--- config.mk ---
export PLATFORM = asap7
export DESIGN_NAME = mul_div_unit
export DESIGN_NICKNAME = d
export VERILOG_FILES = /design/src/rtl/mul_div_unit.sv
export SDC_FILE = /design/constraint.sdc
export NUM_CORES = 1
export LEC_CHECK = 0
export ABC_AREA = 0
export BUFFER_PORTS_ARGS = -buffer_cell BUFx3_ASAP7_75t_R
export CAP_MARGIN = 15
export CORE_UTILIZATION = 40
export CORNER = WC
export CTS_BUF_LIST = BUFx4_ASAP7_75t_R BUFx8_ASAP7_75t_R
export DETAILED_ROUTE_END_ITERATION = 12
export PLACE_DENSITY = 0.6
export SLEW_MARGIN = 5
export SYNTH_ARGS = -nofsm -noshare
export SYNTH_HDL_FRONTEND = slang
export SYNTH_SLANG_ARGS = --single-unit
--- constraint.sdc ---
# times in ps, capacitances in fF
create_clock -name clk -period 630 [get_ports clk]
set_clock_uncertainty 15 [all_clocks]
set_input_delay 126 -clock clk [delete_from_list [all_inputs] [get_ports clk]]
set_output_delay 126 -clock clk [all_outputs]
set_load 3 [all_outputs]
--- src/rtl/mul_div_unit.sv ---
// ---------------------------------------------------------------------------
// mul_div_unit
//   Multi-cycle signed WIDTHxWIDTH multiply / divide unit feeding the HI/LO
//   result registers. One operand bit is processed per clock on unsigned
//   magnitudes; signs are applied in a single fix-up cycle at the end.
//
//   Ports
//     clk          rising-edge clock
//     reset        synchronous, active-high; returns the unit to IDLE
//     start        request an operation (sampled only in IDLE)
//     op           0 = multiply, 1 = divide (sampled with start)
//     a, b         signed operands (sampled with start)
//     busy         high from the accepting edge until done drops
//     done         one-cycle pulse, results valid
//     wr_flag      identical to done; write enable for HI/LO registers
//     result_lo    product low half or quotient
//     result_hi    product high half or remainder
//     div_by_zero  set with done for a divide by zero, cleared on next start
//
//   Timing: start sampled at edge E0, done high in the cycle after
//   E(WIDTH+2); a new start can be accepted at E(WIDTH+3).
// ---------------------------------------------------------------------------
module mul_div_unit #(
    parameter int WIDTH = 16
) (
    input  logic             clk,
    input  logic             reset,
    input  logic             start,
    input  logic             op,
    input  logic [WIDTH-1:0] a,
    input  logic [WIDTH-1:0] b,
    output logic             busy,
    output logic             done,
    output logic             wr_flag,
    output logic [WIDTH-1:0] result_lo,
    output logic [WIDTH-1:0] result_hi,
    output logic             div_by_zero
);

    localparam int CW = $clog2(WIDTH + 1);

    localparam logic [WIDTH-1:0]   ONE_W    = {{(WIDTH-1){1'b0}}, 1'b1};
    localparam logic [2*WIDTH-1:0] ONE_2W   = {{(2*WIDTH-1){1'b0}}, 1'b1};
    localparam logic [CW-1:0]      CNT_ONE  = {{(CW-1){1'b0}}, 1'b1};
    localparam logic [CW-1:0]      CNT_LAST = CW'(WIDTH - 1);

    typedef enum logic [1:0] {
        ST_IDLE = 2'd0,
        ST_RUN  = 2'd1,
        ST_FIX  = 2'd2,
        ST_DONE = 2'd3
    } state_t;

    // Two's-complement negate of a WIDTH-bit value.
    function automatic logic [WIDTH-1:0] neg_w(input logic [WIDTH-1:0] x);
        neg_w = (~x) + ONE_W;
    endfunction

    // Two's-complement negate of a 2*WIDTH-bit value.
    function automatic logic [2*WIDTH-1:0] neg_2w(input logic [2*WIDTH-1:0] x);
        neg_2w = (~x) + ONE_2W;
    endfunction

    // Unsigned magnitude of a signed value; the most negative value maps to
    // 2^(WIDTH-1), which still fits in WIDTH unsigned bits.
    function automatic logic [WIDTH-1:0] mag_w(input logic [WIDTH-1:0] x);
        if (x[WIDTH-1]) begin
            mag_w = neg_w(x);
        end else begin
            mag_w = x;
        end
    endfunction

    state_t                 state_q, state_d;
    logic [CW-1:0]          cnt_q, cnt_d;
    logic                   op_q, op_d;
    logic                   sa_q, sa_d;          // sign of a
    logic                   sb_q, sb_d;          // sign of b
    logic                   bz_q, bz_d;          // divisor was zero
    logic [WIDTH-1:0]       opnd_q, opnd_d;      // multiplicand or divisor magnitude
    logic [2*WIDTH-1:0]     acc_q, acc_d;        // {upper partial, multiplier/dividend}
    logic [WIDTH-1:0]       lo_q, lo_d;
    logic [WIDTH-1:0]       hi_q, hi_d;
    logic                   busy_q, busy_d;
    logic                   done_q, done_d;
    logic                   dbz_q, dbz_d;

    // Multiply step: conditionally add the multiplicand to the upper half,
    // then shift the whole accumulator right (carry enters the top bit).
    logic [WIDTH:0]         mul_sum_s;
    logic [2*WIDTH-1:0]     mul_next_s;

    // Divide step: shift remainder left taking the next dividend bit, trial
    // subtract the divisor, restore when the trial goes negative.
    logic [WIDTH:0]         div_shift_s;
    logic [WIDTH:0]         div_trial_s;
    logic [2*WIDTH-1:0]     div_next_s;

    // Sign fix-up values used in the FIX state.
    logic                   res_neg_s;
    logic [2*WIDTH-1:0]     prod_fix_s;
    logic [WIDTH-1:0]       quo_fix_s;
    logic [WIDTH-1:0]       rem_fix_s;

    assign mul_sum_s   = {1'b0, acc_q[2*WIDTH-1:WIDTH]} + {1'b0, opnd_q};
    assign mul_next_s  = acc_q[0] ? {mul_sum_s, acc_q[WIDTH-1:1]}
                                  : {1'b0, acc_q[2*WIDTH-1:1]};

    assign div_shift_s = {acc_q[2*WIDTH-1:WIDTH], acc_q[WIDTH-1]};
    assign div_trial_s = div_shift_s - {1'b0, opnd_q};
    assign div_next_s  = div_trial_s[WIDTH]
                       ? {div_shift_s[WIDTH-1:0], acc_q[WIDTH-2:0], 1'b0}
                       : {div_trial_s[WIDTH-1:0], acc_q[WIDTH-2:0], 1'b1};

    assign res_neg_s   = sa_q ^ sb_q;
    assign prod_fix_s  = res_neg_s ? neg_2w(acc_q) : acc_q;
    // A zero divisor leaves the quotient magnitude all ones; it is reported
    // as all ones regardless of operand signs.
    assign quo_fix_s   = bz_q ? {WIDTH{1'b1}}
                              : (res_neg_s ? neg_w(acc_q[WIDTH-1:0]) : acc_q[WIDTH-1:0]);
    assign rem_fix_s   = sa_q ? neg_w(acc_q[2*WIDTH-1:WIDTH]) : acc_q[2*WIDTH-1:WIDTH];

    // Next-state and datapath update for the IDLE/RUN/FIX/DONE sequence.
    always_comb begin
        state_d = state_q;
        cnt_d   = cnt_q;
        op_d    = op_q;
        sa_d    = sa_q;
        sb_d    = sb_q;
        bz_d    = bz_q;
        opnd_d  = opnd_q;
        acc_d   = acc_q;
        lo_d    = lo_q;
        hi_d    = hi_q;
        busy_d  = busy_q;
        done_d  = 1'b0;
        dbz_d   = dbz_q;

        case (state_q)
            ST_IDLE: begin
                if (start) begin
                    state_d = ST_RUN;
                    cnt_d   = '0;
                    op_d    = op;
                    sa_d    = a[WIDTH-1];
                    sb_d    = b[WIDTH-1];
                    bz_d    = (b == {WIDTH{1'b0}});
                    busy_d  = 1'b1;
                    dbz_d   = 1'b0;
                    if (op) begin
                        opnd_d = mag_w(b);
                        acc_d  = {{WIDTH{1'b0}}, mag_w(a)};
                    end else begin
                        opnd_d = mag_w(a);
                        acc_d  = {{WIDTH{1'b0}}, mag_w(b)};
                    end
                end else begin
                    // busy stays high through the done cycle and drops here.
                    busy_d = 1'b0;
                end
            end
            ST_RUN: begin
                if (op_q) begin
                    acc_d = div_next_s;
                end else begin
                    acc_d = mul_next_s;
                end
                if (cnt_q == CNT_LAST) begin
                    cnt_d   = '0;
                    state_d = ST_FIX;
                end else begin
                    cnt_d   = cnt_q + CNT_ONE;
                end
            end
            ST_FIX: begin
                if (op_q) begin
                    lo_d = quo_fix_s;
                    hi_d = rem_fix_s;
                end else begin
                    lo_d = prod_fix_s[WIDTH-1:0];
                    hi_d = prod_fix_s[2*WIDTH-1:WIDTH];
                end
                state_d = ST_DONE;
            end
            ST_DONE: begin
                done_d  = 1'b1;
                dbz_d   = op_q & bz_q;
                state_d = ST_IDLE;
            end
            default: begin
                state_d = ST_IDLE;
            end
        endcase
    end

    // State and output registers with synchronous reset.
    always_ff @(posedge clk) begin
        if (reset) begin
            state_q <= ST_IDLE;
            cnt_q   <= '0;
            op_q    <= 1'b0;
            sa_q    <= 1'b0;
            sb_q    <= 1'b0;
            bz_q    <= 1'b0;
            opnd_q  <= '0;
            acc_q   <= '0;
            lo_q    <= '0;
            hi_q    <= '0;
            busy_q  <= 1'b0;
            done_q  <= 1'b0;
            dbz_q   <= 1'b0;
        end else begin
            state_q <= state_d;
            cnt_q   <= cnt_d;
            op_q    <= op_d;
            sa_q    <= sa_d;
            sb_q    <= sb_d;
            bz_q    <= bz_d;
            opnd_q  <= opnd_d;
            acc_q   <= acc_d;
            lo_q    <= lo_d;
            hi_q    <= hi_d;
            busy_q  <= busy_d;
            done_q  <= done_d;
            dbz_q   <= dbz_d;
        end
    end

    assign busy        = busy_q;
    assign done        = done_q;
    assign wr_flag     = done_q;
    assign result_lo   = lo_q;
    assign result_hi   = hi_q;
    assign div_by_zero = dbz_q;

endmodule

After elaboration in Yosys (flattened, before gate mapping)
Cells that the tools add are included.
Operators by class
  add/subtract/negate cells: 8
  equality and inequality tests: 6
  mux-type cells: 25
  bitwise operators: 7
  reduce and logical (&&, ||, !) cells: 8
Operators by type and width (number)
  32-bit 2-to-1 mux: 5
  16-bit 2-to-1 mux: 9
  16-bit by 1-bit adder with 16-bit output, second input constant: 4
  16-bit NOT: 4
  32-bit case mux with 2 select lines: 1
  32-bit by 1-bit adder with 32-bit output, second input constant: 1
  32-bit NOT: 1
  16-bit by 16-bit adder with 17-bit output: 1
  17-bit by 16-bit subtractor with 17-bit output: 1
  16-bit zero test: 1
  5-bit 2-to-1 mux: 2
  5-bit case mux with 2 select lines: 1
  2-bit case mux with 4 select lines: 1
  2-bit AND reduction: 4
  5-bit by 1-bit adder with 5-bit output, second input constant: 1
  5-bit by 4-bit == test with 1-bit output, second input constant: 1
  2-bit == test, second input constant: 2
  2-bit 2-to-1 mux: 2
  2-bit inequality test, second input constant: 2
  2-bit nonzero test: 2
  1-bit 2-to-1 mux: 3
  2-bit by 1-bit == test with 1-bit output, second input constant: 1
  2-bit zero test: 1
  1-bit case mux with 2 select lines: 1
  2 further kinds: 2
Storage, ports and cells
  register bits: 94
  input port bits: 36
  output and inout bits: 36
  word-level logic and storage cells: 67

Logic depth before layout (Yosys ltp)
Gate-level depths: netlist of run 1.
  depth after elaboration: 6
  mapped depth: 13
  gate-level depth less buffers: 11

Worst setup path after synthesis of run 1
OpenSTA, ideal clock, no wires.
  path kind: input to register
  start: input port b[4]
  end: register acc_q[14]
  library setup time: 8.5 ps
  data arrival time: 657.9 ps
  required time: 606.5 ps
  slack: -51.3 ps
  cell stages on the path: 10
  path buffers: 1
  cells stage by stage: OR5x1 > OR3x1 > OR3x1 > OR5x1 > OR2x2 > NAND2x1 > XNOR2x2 > OA211x2 > OA211x2 > BUFx2
On the way
  cells in the longest elaborated chain, start to end: 6
RTL lines
  from (decl): RTL line 31  | input logic [WIDTH-1:0] b,
  16-bit NOT: RTL line 56  | neg_w = (~x) + ONE_W;
  16-bit by 1-bit adder with 16-bit output: RTL line 56
  16-bit 2-to-1 mux: RTL line 67  | if (x[WIDTH-1]) begin
  16-bit 2-to-1 mux: RTL line 150  | if (op) begin
  32-bit 2-to-1 mux: RTL line 141  | if (start) begin
  32-bit case mux with 2 select lines: RTL line 139  | case (state_q)
  to (signal assigned): RTL line 206  | acc_q <= '0;
  to (signal assigned): RTL line 220  | acc_q <= acc_d;
  to (decl): RTL line 81  | logic [2*WIDTH-1:0] acc_q, acc_d;
Every way passes these cells. The select of a mux whose other input is x is not followed.
A chain may end at the register's enable or synchronous reset.

Worst setup path after layout of run 1
  start: register opnd_q[0]
  end: register acc_q[25]
On the way
  cells in the longest elaborated chain, start to end: 4
  elaborated cells on any way between the ends: 6
  those cells by class: add/sub (2); mux (4)
RTL lines
  from (decl): RTL line 80  | logic [WIDTH-1:0] opnd_q, opnd_d;
  from (signal assigned): RTL line 219  | opnd_q <= opnd_d;
  17-bit by 16-bit subtractor with 17-bit output or 16-bit by 16-bit adder with 17-bit output (tied branches): RTL line 110, 105
  32-bit 2-to-1 mux (on tied branches): RTL line 112, 106
  32-bit 2-to-1 mux *: RTL line 163  | if (op_q) begin
  32-bit case mux with 2 select lines *: RTL line 139
Mark *: on every way between the ends. The rest lies on a longest branch, timed or not.

==> results.json, run 1 <==
{
  "status": "finished, final reports clean",
  "avgViaCountPerCell": 7.58,
  "clkSinkCount": 94,
  "hpwl_mm": 2.21,
  "p_leak_nw": 1770,
  "nets": 1172,
  "critPathLaunch": "opnd_q[0]",
  "r2r_end": "acc_q[25]",
  "cts_made_buffers": 9,
  "wl_m4_um": 270,
  "wl_m2_mm": 1.25,
  "clk_pin_slew_ps": 51,
  "final_common_cell": "INVx1",
  "hp-class": "in -> reg",
  "dp_cells": 1246,
  "cp_max_fo": 4,
  "max_freq_mhz": 1590,
  "crit_path_start_kind": "flip-flop",
  "firstDrtPassIters": 4,
  "start_util_pct": 40.5,
  "slew_headroom_pct": 20.7,
  "drive_gt1_share_pct": 47.0,
  "async_reset_ff_share_pct": 0,
  "final_cell_mix": "INVx1, XNOR2x2, DFFHQNx1, BUFx2, NAND2x1",
  "clockBufferDepth": 2,
  "critPathBufInv": 1,
  "finalPower_uw": 546,
  "yosysWarnings": 1,
  "fp-row-count": 65,
  "min-delay-start": "start",
  "ys_types": 39,
  "pwr-share-seq_pct": 31.7,
  "syn_to_final_growth_pct": 10.2,
  "post_drt_wl_per_cell_um": 2.28,
  "vias": 9624,
  "synth-main-ff-cell": "DFFHQNx1",
  "p_sw_share_pct": 37.5,
  "power_density_nw_per_um2": 3960,
  "critical_path_class": "reg -> reg",
  "synth-seq-area-share_pct": 21.9,
  "grt_pass1_wl_mm": 4.43,
  "cts_tree": "built",
  "wl_m3_mm": 1.33,
  "required_ps": 694,
  "finalCritPeriodShare_pct": 99.8,
  "fillCellCount": 1636,
  "core_um2": 309,
  "setup_viol": 0,
  "cp-endpoint": "acc_q[25]",
  "synth.net_count": 1100,
  "clk_latency_ps": 102,
  "port_buffers": 71,
  "worst_hold_path.num_cells": 3,
  "die_w_um": 19.7,
  "min_period_ps": 629,
  "r2r_cells": 12,
  "slowest_delay_ps": 95,
  "synth_area_um2": 125,
  "r2r_slack_ps": 1,
  "crit_path_frequent_cell": "MAJx2",
  "die_h_um": 19.7,
  "path_depth": 12,
  "place_congestion": 0.563,
  "finalWirelength_mm": 2.90,
  "grt_max_degree": 51,
  "finalInstanceArea_um2": 138,
  "p_switching_uw": 205,
  "grt_pass1_vias": 8397,
  "top_level_ports": 72,
  "vdd_drop_max_v": 0.00129,
  "hold_violations": 0,
  "cp_top_family": "compound AO/OA/AOI/OAI gates",
  "slew_violations": 0,
  "power.internal_uw": 340,
  "detail-route-antenna-nets": 0,
  "rsz0062_at_grt": "yes",
  "reg2reg_from": "opnd_q[0]",
  "tightestPinTransition_ps": 254,
  "synth-seq-cells": 94,
  "die_area_um2": 387,
  "critPathCaptureType": "flip-flop",
  "synthCells": 1062,
  "power_frac_comb_pct": 52.7,
  "drv_cap": 0,
  "root_buffer": "BUFx4",
  "avgSynthCellArea_um2": 0.118,
  "cts-htree-levels": 3,
  "worstPathCellList": "BUFx3 -> NOR2x2 -> FAx1 -> MAJx2 -> MAJx2 -> AO21x1 -> OA31x2 -> XOR2x2 -> AND2x2 -> XNOR2x2 -> AO221x1 -> OAI22x1",
  "finalNonFillerCells": 1269,
  "track_usage_pct": 8.96,
  "placedInstanceArea_um2": 134,
  "drc": 0,
  "cp.arrival_ps": 692,
  "cpMaxStageDelayCell": "DFFHQNx1",
  "n_antenna_cell": 0,
  "drt_iter0_markers": 249,
  "pwr-share-clk_pct": 15.6,
  "overflow": 0
}
logic make-up after synthesis:
logic type | Yosys count | share of synthesized area, %
AOI/OAI and AO/OA | 314 | 29.0
xor gates and xnor gates | 113 | 14.5
adders and majority gates | 17 | 1.90
buffers and inverters | 218 | 10.4
DFF | 94 | 21.9
and+or+nand+nor | 306 | 22.3
power groups by stage:
stage / clock [mW] / combinational [mW] / sequential, mW
after CTS: 0.0861 / 0.286 / 0.173
final: 0.0852 / 0.288 / 0.173
after global placement: 0 / 0.282 / 0.179
after detailed placement: 0 / 0.283 / 0.179
after floorplan: 0 / 0.246 / 0.176
after global routing: 0.0900 / 0.300 / 0.174
worst min path at each step:
stage | end | slack [ps]
final | state_q[0] | 44
after global routing | state_q[0] | 38
after CTS | state_q[0] | 42
after detailed placement | cnt_q[4] | 76
after global placement | cnt_q[4] | 78
after floorplan | cnt_q[4] | 74
cell usage after synthesis, types with 3 or more instances:
cell type,number,area share (%)
AO21x1,79,5.5
AO32x1,18,1.7
OR3x1,53,3.7
XOR2x2,21,2.7
NOR2x1,26,1.8
OA21x2,49,4.0
NAND3x1,3,0.38
OR2x2,25,1.7
AND5x1,8,0.75
INVx1,99,3.5
OR4x1,10,0.82
AOI21x1,10,0.93
DFFHQNx1,94,22
NOR3x1,3,0.38
AO221x1,24,2.8
OAI21x1,27,2.5
MAJx2,15,1.6
NAND2x1,83,5.8
AND4x1,12,0.98
OAI22x1,4,0.47
OA211x2,69,6.4
XNOR2x2,92,12
AND2x2,48,3.4
BUFx2,117,6.8
AO22x1,8,0.84
AND3x1,31,2.2
OR5x1,4,0.37
AOI211x1,13,1.8
stage by stage:
step	util [%]	setup TNS, ps	hold slack [ps]	worst slack (ps)
3_3_place_gp	43.5	-41.1	77.7	-20.8
3_5_place_dp	43.5	-56.0	76.5	-22.8
4_1_cts	44.5	0	41.9	0.422
2_1_floorplan	-	-109	73.7	-35.4
6_report	44.6	0	44.3	1.26
5_1_grt	44.6	-35.3	38.3	-10.4
routing by layer:
layer | global-route usage [%] | vias to the layer above | part of all wire, %
M7 | 0 | - | 0
M6 | 0 | 0 | 0
M5 | 1.52 | 0 | 1.6
M4 | 2.15 | 48 | 9.3
M3 | 17.2 | 472 | 46
M2 | 22.6 | 5294 | 43
M1 | - | 3810 | -
area by class of cell:
| class | count | area (um2) | share of cell area [%] |
|---|---|---|---|
| Clock inverter | 7 | 1.55 | 1.12 |
| Inverter | 99 | 4.39 | 3.19 |
| Tap cell | 130 | 3.79 | 2.75 |
| Multi-Input combinational cell | 751 | 85.0 | 61.7 |
| Clock buffer | 9 | 0.919 | 0.667 |
| Timing Repair Buffer | 179 | 14.7 | 10.7 |
| Sequential cell | 94 | 27.4 | 19.9 |
sequential cells by signal, summed over array words and instances, names as in the netlist:
| signal | count |
|---|---|
| sa_q | 1 |
| op_q | 1 |
| state_q | 2 |
| div_by_zero | 1 |
| cnt_q | 5 |
| opnd_q | 16 |
| result_lo | 16 |
| done | 1 |
| acc_q | 32 |
| busy | 1 |
| bz_q | 1 |
| result_hi | 16 |
| sb_q | 1 |
what timing repair did:
| action | 4_1_cts | 5_1_grt |
|---|---|---|
| setup buffers | 3 | 3 |
| pin swaps | 2 | 15 |
| setup endpoints to repair | 6 | 10 |
| hold buffers | 0 | 0 |
| gates resized for setup | 1 | 7 |
| hold endpoints to repair | 0 | 0 |
| cloned | 1 | 0 |
worst register-to-register path: cells and delay by family (launching register included):
| kind | cells | stage delay, ps |
|---|---|---|
| and+or+nand+nor | 2 | 48 |
| AOI/OAI and AO/OA | 4 | 169 |
| buffers and inverters | 1 | 41 |
| adders and majority gates | 3 | 134 |
| DFF | 1 | 95 |
| xor gates and xnor gates | 2 | 104 |
(Power assumes the default switching activity.)
==> run 2, diff against run 1 <==
CORE_UTILIZATION = 45   (was 40)
PLACE_DENSITY = 0.66   (was 0.6)
==> run 2 against run 1 <==
  * Worst setup slack improved by 4.3 ps
  * Count of clock-buffer cells in the layout did not move
  * Sequential power barely moved
  * Routed wire length fell by 4.3%
  * Combinational power fell by 2%
  * Hold slack improved by 0.44 ps
  * Core utilization rose by 5.2 points
  * Cell count fell by 1.6%
  * Non-clock buffer count fell by 11
  * Register-to-register slack improved by 4 ps
  * Sequential cell count did not move
  * Clock power rose by 2.8%
  * Largest cell class unchanged
==> results.json, run 2 (synthesis results as in run 1) <==
{
  "setup_tns_ps": 0,
  "post_drt_wl_per_cell_um": 2.22,
  "vias": 9483,
  "setup_viol": 0,
  "hp-class": "in -> reg",
  "detail-route-antenna-nets": 0,
  "n_antenna_cell": 0,
  "largest_reg_flops": 32,
  "cp_max_fo": 8,
  "critical_path_class": "reg -> reg",
  "dp_cells": 1229,
  "tightestPinTransition_ps": 176,
  "crit_path_start_kind": "flip-flop",
  "port_buffers": 71,
  "slew_violations": 0,
  "cts_tree": "built",
  "firstDrtPassIters": 4,
  "min_period_ps": 624,
  "die_h_um": 18.7,
  "slew_headroom_pct": 44.9,
  "place_congestion": 0.560,
  "die_w_um": 18.7,
  "placedInstanceArea_um2": 133,
  "clkSinkCount": 94,
  "critPathCaptureType": "flip-flop",
  "regMostFlops": "acc_q",
  "power_density_nw_per_um2": 3990,
  "drive_gt1_share_pct": 46.4,
  "overflow": 0,
  "final_cell_mix": "INVx1, XNOR2x2, DFFHQNx1",
  "finalNonFillerCells": 1249,
  "grt_pass1_vias": 8412,
  "track_usage_pct": 9.64,
  "finalCritPeriodShare_pct": 99.1,
  "finalWirelength_mm": 2.77,
  "max_freq_mhz": 1600,
  "whs_ps": 44.7,
  "clk_pin_slew_ps": 50,
  "p_leak_nw": 1740,
  "required_ps": 718,
  "clockBufferDepth": 2,
  "drt_iter0_markers": 243,
  "rsz0062_at_grt": "yes",
  "hpwl_mm": 2.13,
  "clk_latency_ps": 104,
  "avgViaCountPerCell": 7.59,
  "root_buffer": "BUFx4",
  "drv_cap": 0,
  "syn_to_final_growth_pct": 9.09,
  "die_area_um2": 349,
  "cp.arrival_ps": 713,
  "status": "finished, final reports clean",
  "grt_max_degree": 45,
  "cts_made_buffers": 9,
  "finalInstanceArea_um2": 136,
  "cts-htree-levels": 3,
  "start_util_pct": 45.7,
  "grt_pass1_wl_mm": 4.30,
  "fp-row-count": 61,
  "top_level_ports": 72,
  "core_um2": 274,
  "hold_violations": 0,
  "nets": 1160,
  "drc": 0,
  "final_common_cell": "INVx1",
  "vdd_drop_max_v": 0.00250
}
==> run 2: metal layers <==
layer	up-vias	GRT usage, %	routed length (um)	share of wire [%]
M1	3786	-	-	-
M2	5130	24.0	1140	41
M3	518	18.9	1300	47
M4	47	2.45	285	10
M5	2	1.57	44	1.6
M6	0	0	2	0.072
M7	-	0	0	0
==> run 2: metrics by stage <==
stage,worst slack (ps),power (mW),util [%]
final,5.54,0.544,49.8
after global routing,-5.04,0.563,49.8
after CTS,-0.439,0.542,49.7
after detailed placement,-25.6,0.460,48.7
after global placement,-22.3,0.458,48.7
after floorplan,-35.4,0.422,-
==> run 2: final timing paths <==
path            startpoint  cells after the start       endpoint  slack, ps
max              opnd_q[0]                     11      acc_q[30]          6
min                  start                      3     state_q[0]         45
max reg2reg      opnd_q[0]                     11      acc_q[30]          6
min reg2reg  result_hi[12]                      2  result_hi[12]         78
==> run 2: repair_timing <==
action                     in CTS  in global routing
setup buffers                   1                  2
setup endpoints to repair       8                 12
gates cloned                    0                  1
pin swaps                       2                 17
resized for setup               1                  3
hold buffers                    0                  0
==> run 2: cell type report <==
class	count	area, um2
Fill cell	1437	138
Multi-Input combinational cell	750	84.8
Sequential cell	94	27.4
Timing Repair Buffer	168	13.7
Inverter	99	4.39
Tap cell	122	3.56
Clock inverter	7	1.65
Clock buffer	9	0.919
==> run 2: power by group <==
part | internal [mW] | switching (mW) | total (mW)
combinational | 0.150 | 0.132 | 0.283
sequential | 0.160 | 0.0128 | 0.173
clock | 0.0281 | 0.0594 | 0.0876
==> run 2: critical path, cell delays in order, from the launching register on <==
cell	delay, ps
DFFHQNx1	94
INVx2	20
AND2x4	31
FAx1	31
MAJx2	56
OA211x2	54
OA21x2	49
AO21x1	42
XOR2x2	63
OR5x1	76
OA211x2	55
AO22x1	40
==> run 3, diff against run 2 <==
CAP_MARGIN = 20   (was 15)
PLACE_DENSITY = 0.64   (was 0.66)
clock period = 660 ps   (was 630 ps; I/O delays follow)
==> run 3 against run 2 <==
  * Cell count is 1.0% lower
  * Global-route usage about the same
  * Hold slack improved by 7.9 ps
  * Critical path type unchanged
  * Largest power group unchanged
  * Routed wire length is 0.54% higher
  * Via count shrank 0.75%
  * Clock power shrank 6.3%
  * First-iteration DRC count rose by 23%
  * Die area did not move
  * Critical endpoint unchanged
  * Largest cell class unchanged
==> results.json, run 3 (synthesis results as in run 1) <==
{
  "die_area_um2": 349,
  "fp-row-count": 61,
  "cts-htree-levels": 3,
  "die_h_um": 18.7,
  "clockBufferDepth": 2,
  "power_density_nw_per_um2": 3810,
  "drc": 0,
  "avgViaCountPerCell": 7.61,
  "hold_violations": 0,
  "finalWirelength_mm": 2.79,
  "pwr-share-clk_pct": 16.0,
  "finalCritPeriodShare_pct": 97.8,
  "crit_path_start_kind": "flip-flop",
  "p_sw_share_pct": 37.4,
  "drive_gt1_share_pct": 45.3,
  "p_switching_uw": 193,
  "required_ps": 746,
  "fillCellCount": 1458,
  "detail-route-antenna-nets": 0,
  "cp_max_fo": 3,
  "grt_max_degree": 51,
  "track_usage_pct": 9.67,
  "final_common_cell": "INVx1",
  "p_leak_nw": 1720,
  "clkSinkCount": 94,
  "root_buffer": "BUFx4",
  "regMostFlops": "acc_q",
  "wl_m3_mm": 1.27,
  "slew_headroom_pct": 20.9,
  "cts_tree": "built",
  "slew_violations": 0,
  "grt_pass1_vias": 8317,
  "status": "finished, final reports clean",
  "drv_cap": 0,
  "syn_to_final_growth_pct": 8.04,
  "wl_m4_um": 256,
  "critical_path_class": "reg -> reg",
  "vdd_drop_max_v": 0.00194,
  "critPathCaptureType": "flip-flop",
  "pwr-share-seq_pct": 32.2,
  "hpwl_mm": 2.16,
  "grt_pass1_wl_mm": 4.31,
  "seqCellArea_um2": 27.4,
  "place_congestion": 0.594,
  "core_um2": 274,
  "power_frac_comb_pct": 51.8,
  "rsz0062_at_grt": "no",
  "firstDrtPassIters": 4,
  "whs_ps": 52.6,
  "top_level_ports": 72,
  "hp-class": "in -> reg",
  "vias": 9412,
  "n_antenna_cell": 0,
  "overflow": 0,
  "setup_viol": 0,
  "drt_iter0_markers": 299,
  "min_period_ps": 646,
  "die_w_um": 18.7,
  "clk_latency_ps": 103,
  "nets": 1147,
  "largest_reg_flops": 32,
  "multi_input_area_um2": 84.6,
  "cts_hold_buf": 0,
  "post_drt_wl_per_cell_um": 2.25,
  "fin_util_pct": 49.3,
  "wl_m2_mm": 1.22,
  "max_freq_mhz": 1550,
  "final_cell_mix": "INVx1, XNOR2x2, DFFHQNx1, NAND2x1, BUFx3",
  "power.internal_uw": 320,
  "cp.arrival_ps": 731,
  "port_buffers": 71,
  "finalPower_uw": 515,
  "tightestPinTransition_ps": 253,
  "cts_made_buffers": 9,
  "start_util_pct": 45.7,
  "clk_pin_slew_ps": 53
}
## run 3: cell count changes in the layout (fill, tap and decap cells not counted), moves of 2 or more
cell	change
BUFx2	-10
BUFx3	-2
INVx1	+2
INVx2	-2
## run 3: per-layer routing
layer	share of wire [%]	up-vias	global-route usage, %
M3	46	469	18.5
M2	44	5145	25.3
M5	1.3	0	1.48
M1	-	3760	-
M6	0	0	0
M7	0	-	0
M4	9.2	38	1.90
## run 3: critical path, stage by stage (launching register included)
cell      delay [ps]
DFFHQNx1          96
INVx2             18
AND2x2            33
FAx1              38
MAJx2             57
OA211x2           56
OA21x2            44
BUFx2             36
OA21x2            42
OA21x2            42
OR5x1             70
OA211x2           55
AO22x1            40
## run 3: through the flow
step / cells / TNS (ps) / worst slack [ps] / instance area (um2)
2_1_floorplan: 1062 / -11.5 / -11.5 / 125
3_3_place_gp: 1216 / 0 / 4.95 / 132
3_5_place_dp: 1216 / 0 / 2.70 / 132
4_1_cts: 1232 / 0 / 13.4 / 135
5_1_grt: 1236 / 0 / 2.27 / 135
6_report: 1236 / 0 / 14.3 / 135
## run 3: final timing paths
| kind | from | endpoint | slack (ps) | cells after the start |
|---|---|---|---|---|
| worst max-delay path | opnd_q[0] | acc_q[30] | 14 | 12 |
| worst max register to register | opnd_q[0] | acc_q[30] | 14 | 12 |
| worst min-delay path | start | state_q[0] | 53 | 3 |
| worst min register to register | cnt_q[4] | cnt_q[4] | 77 | 2 |
## run 3: power groups by stage
stage | combinational, mW | clock, mW | sequential, mW
2_1_floorplan | 0.234 | 0 | 0.168
3_3_place_gp | 0.263 | 0 | 0.172
3_5_place_dp | 0.264 | 0 | 0.172
4_1_cts | 0.265 | 0.0827 | 0.166
5_1_grt | 0.279 | 0.0867 | 0.167
6_report | 0.267 | 0.0821 | 0.166
## run 3: final cells by class
class,instances,share of cell area (%)
clock inverter,7,1.19
timing repair buffer,155,9.34
clock buffer,9,0.680
tap,122,2.63
sequential,94,20.3
multi-input combinational,750,62.6
inverter,99,3.23
## run 3: timing repair
item                                    4_1_cts  5_1_grt
endpoints found under the hold margin         0        0
resized for setup                             0        1
endpoints found under the setup margin        0        3
setup buffers                                 0        4
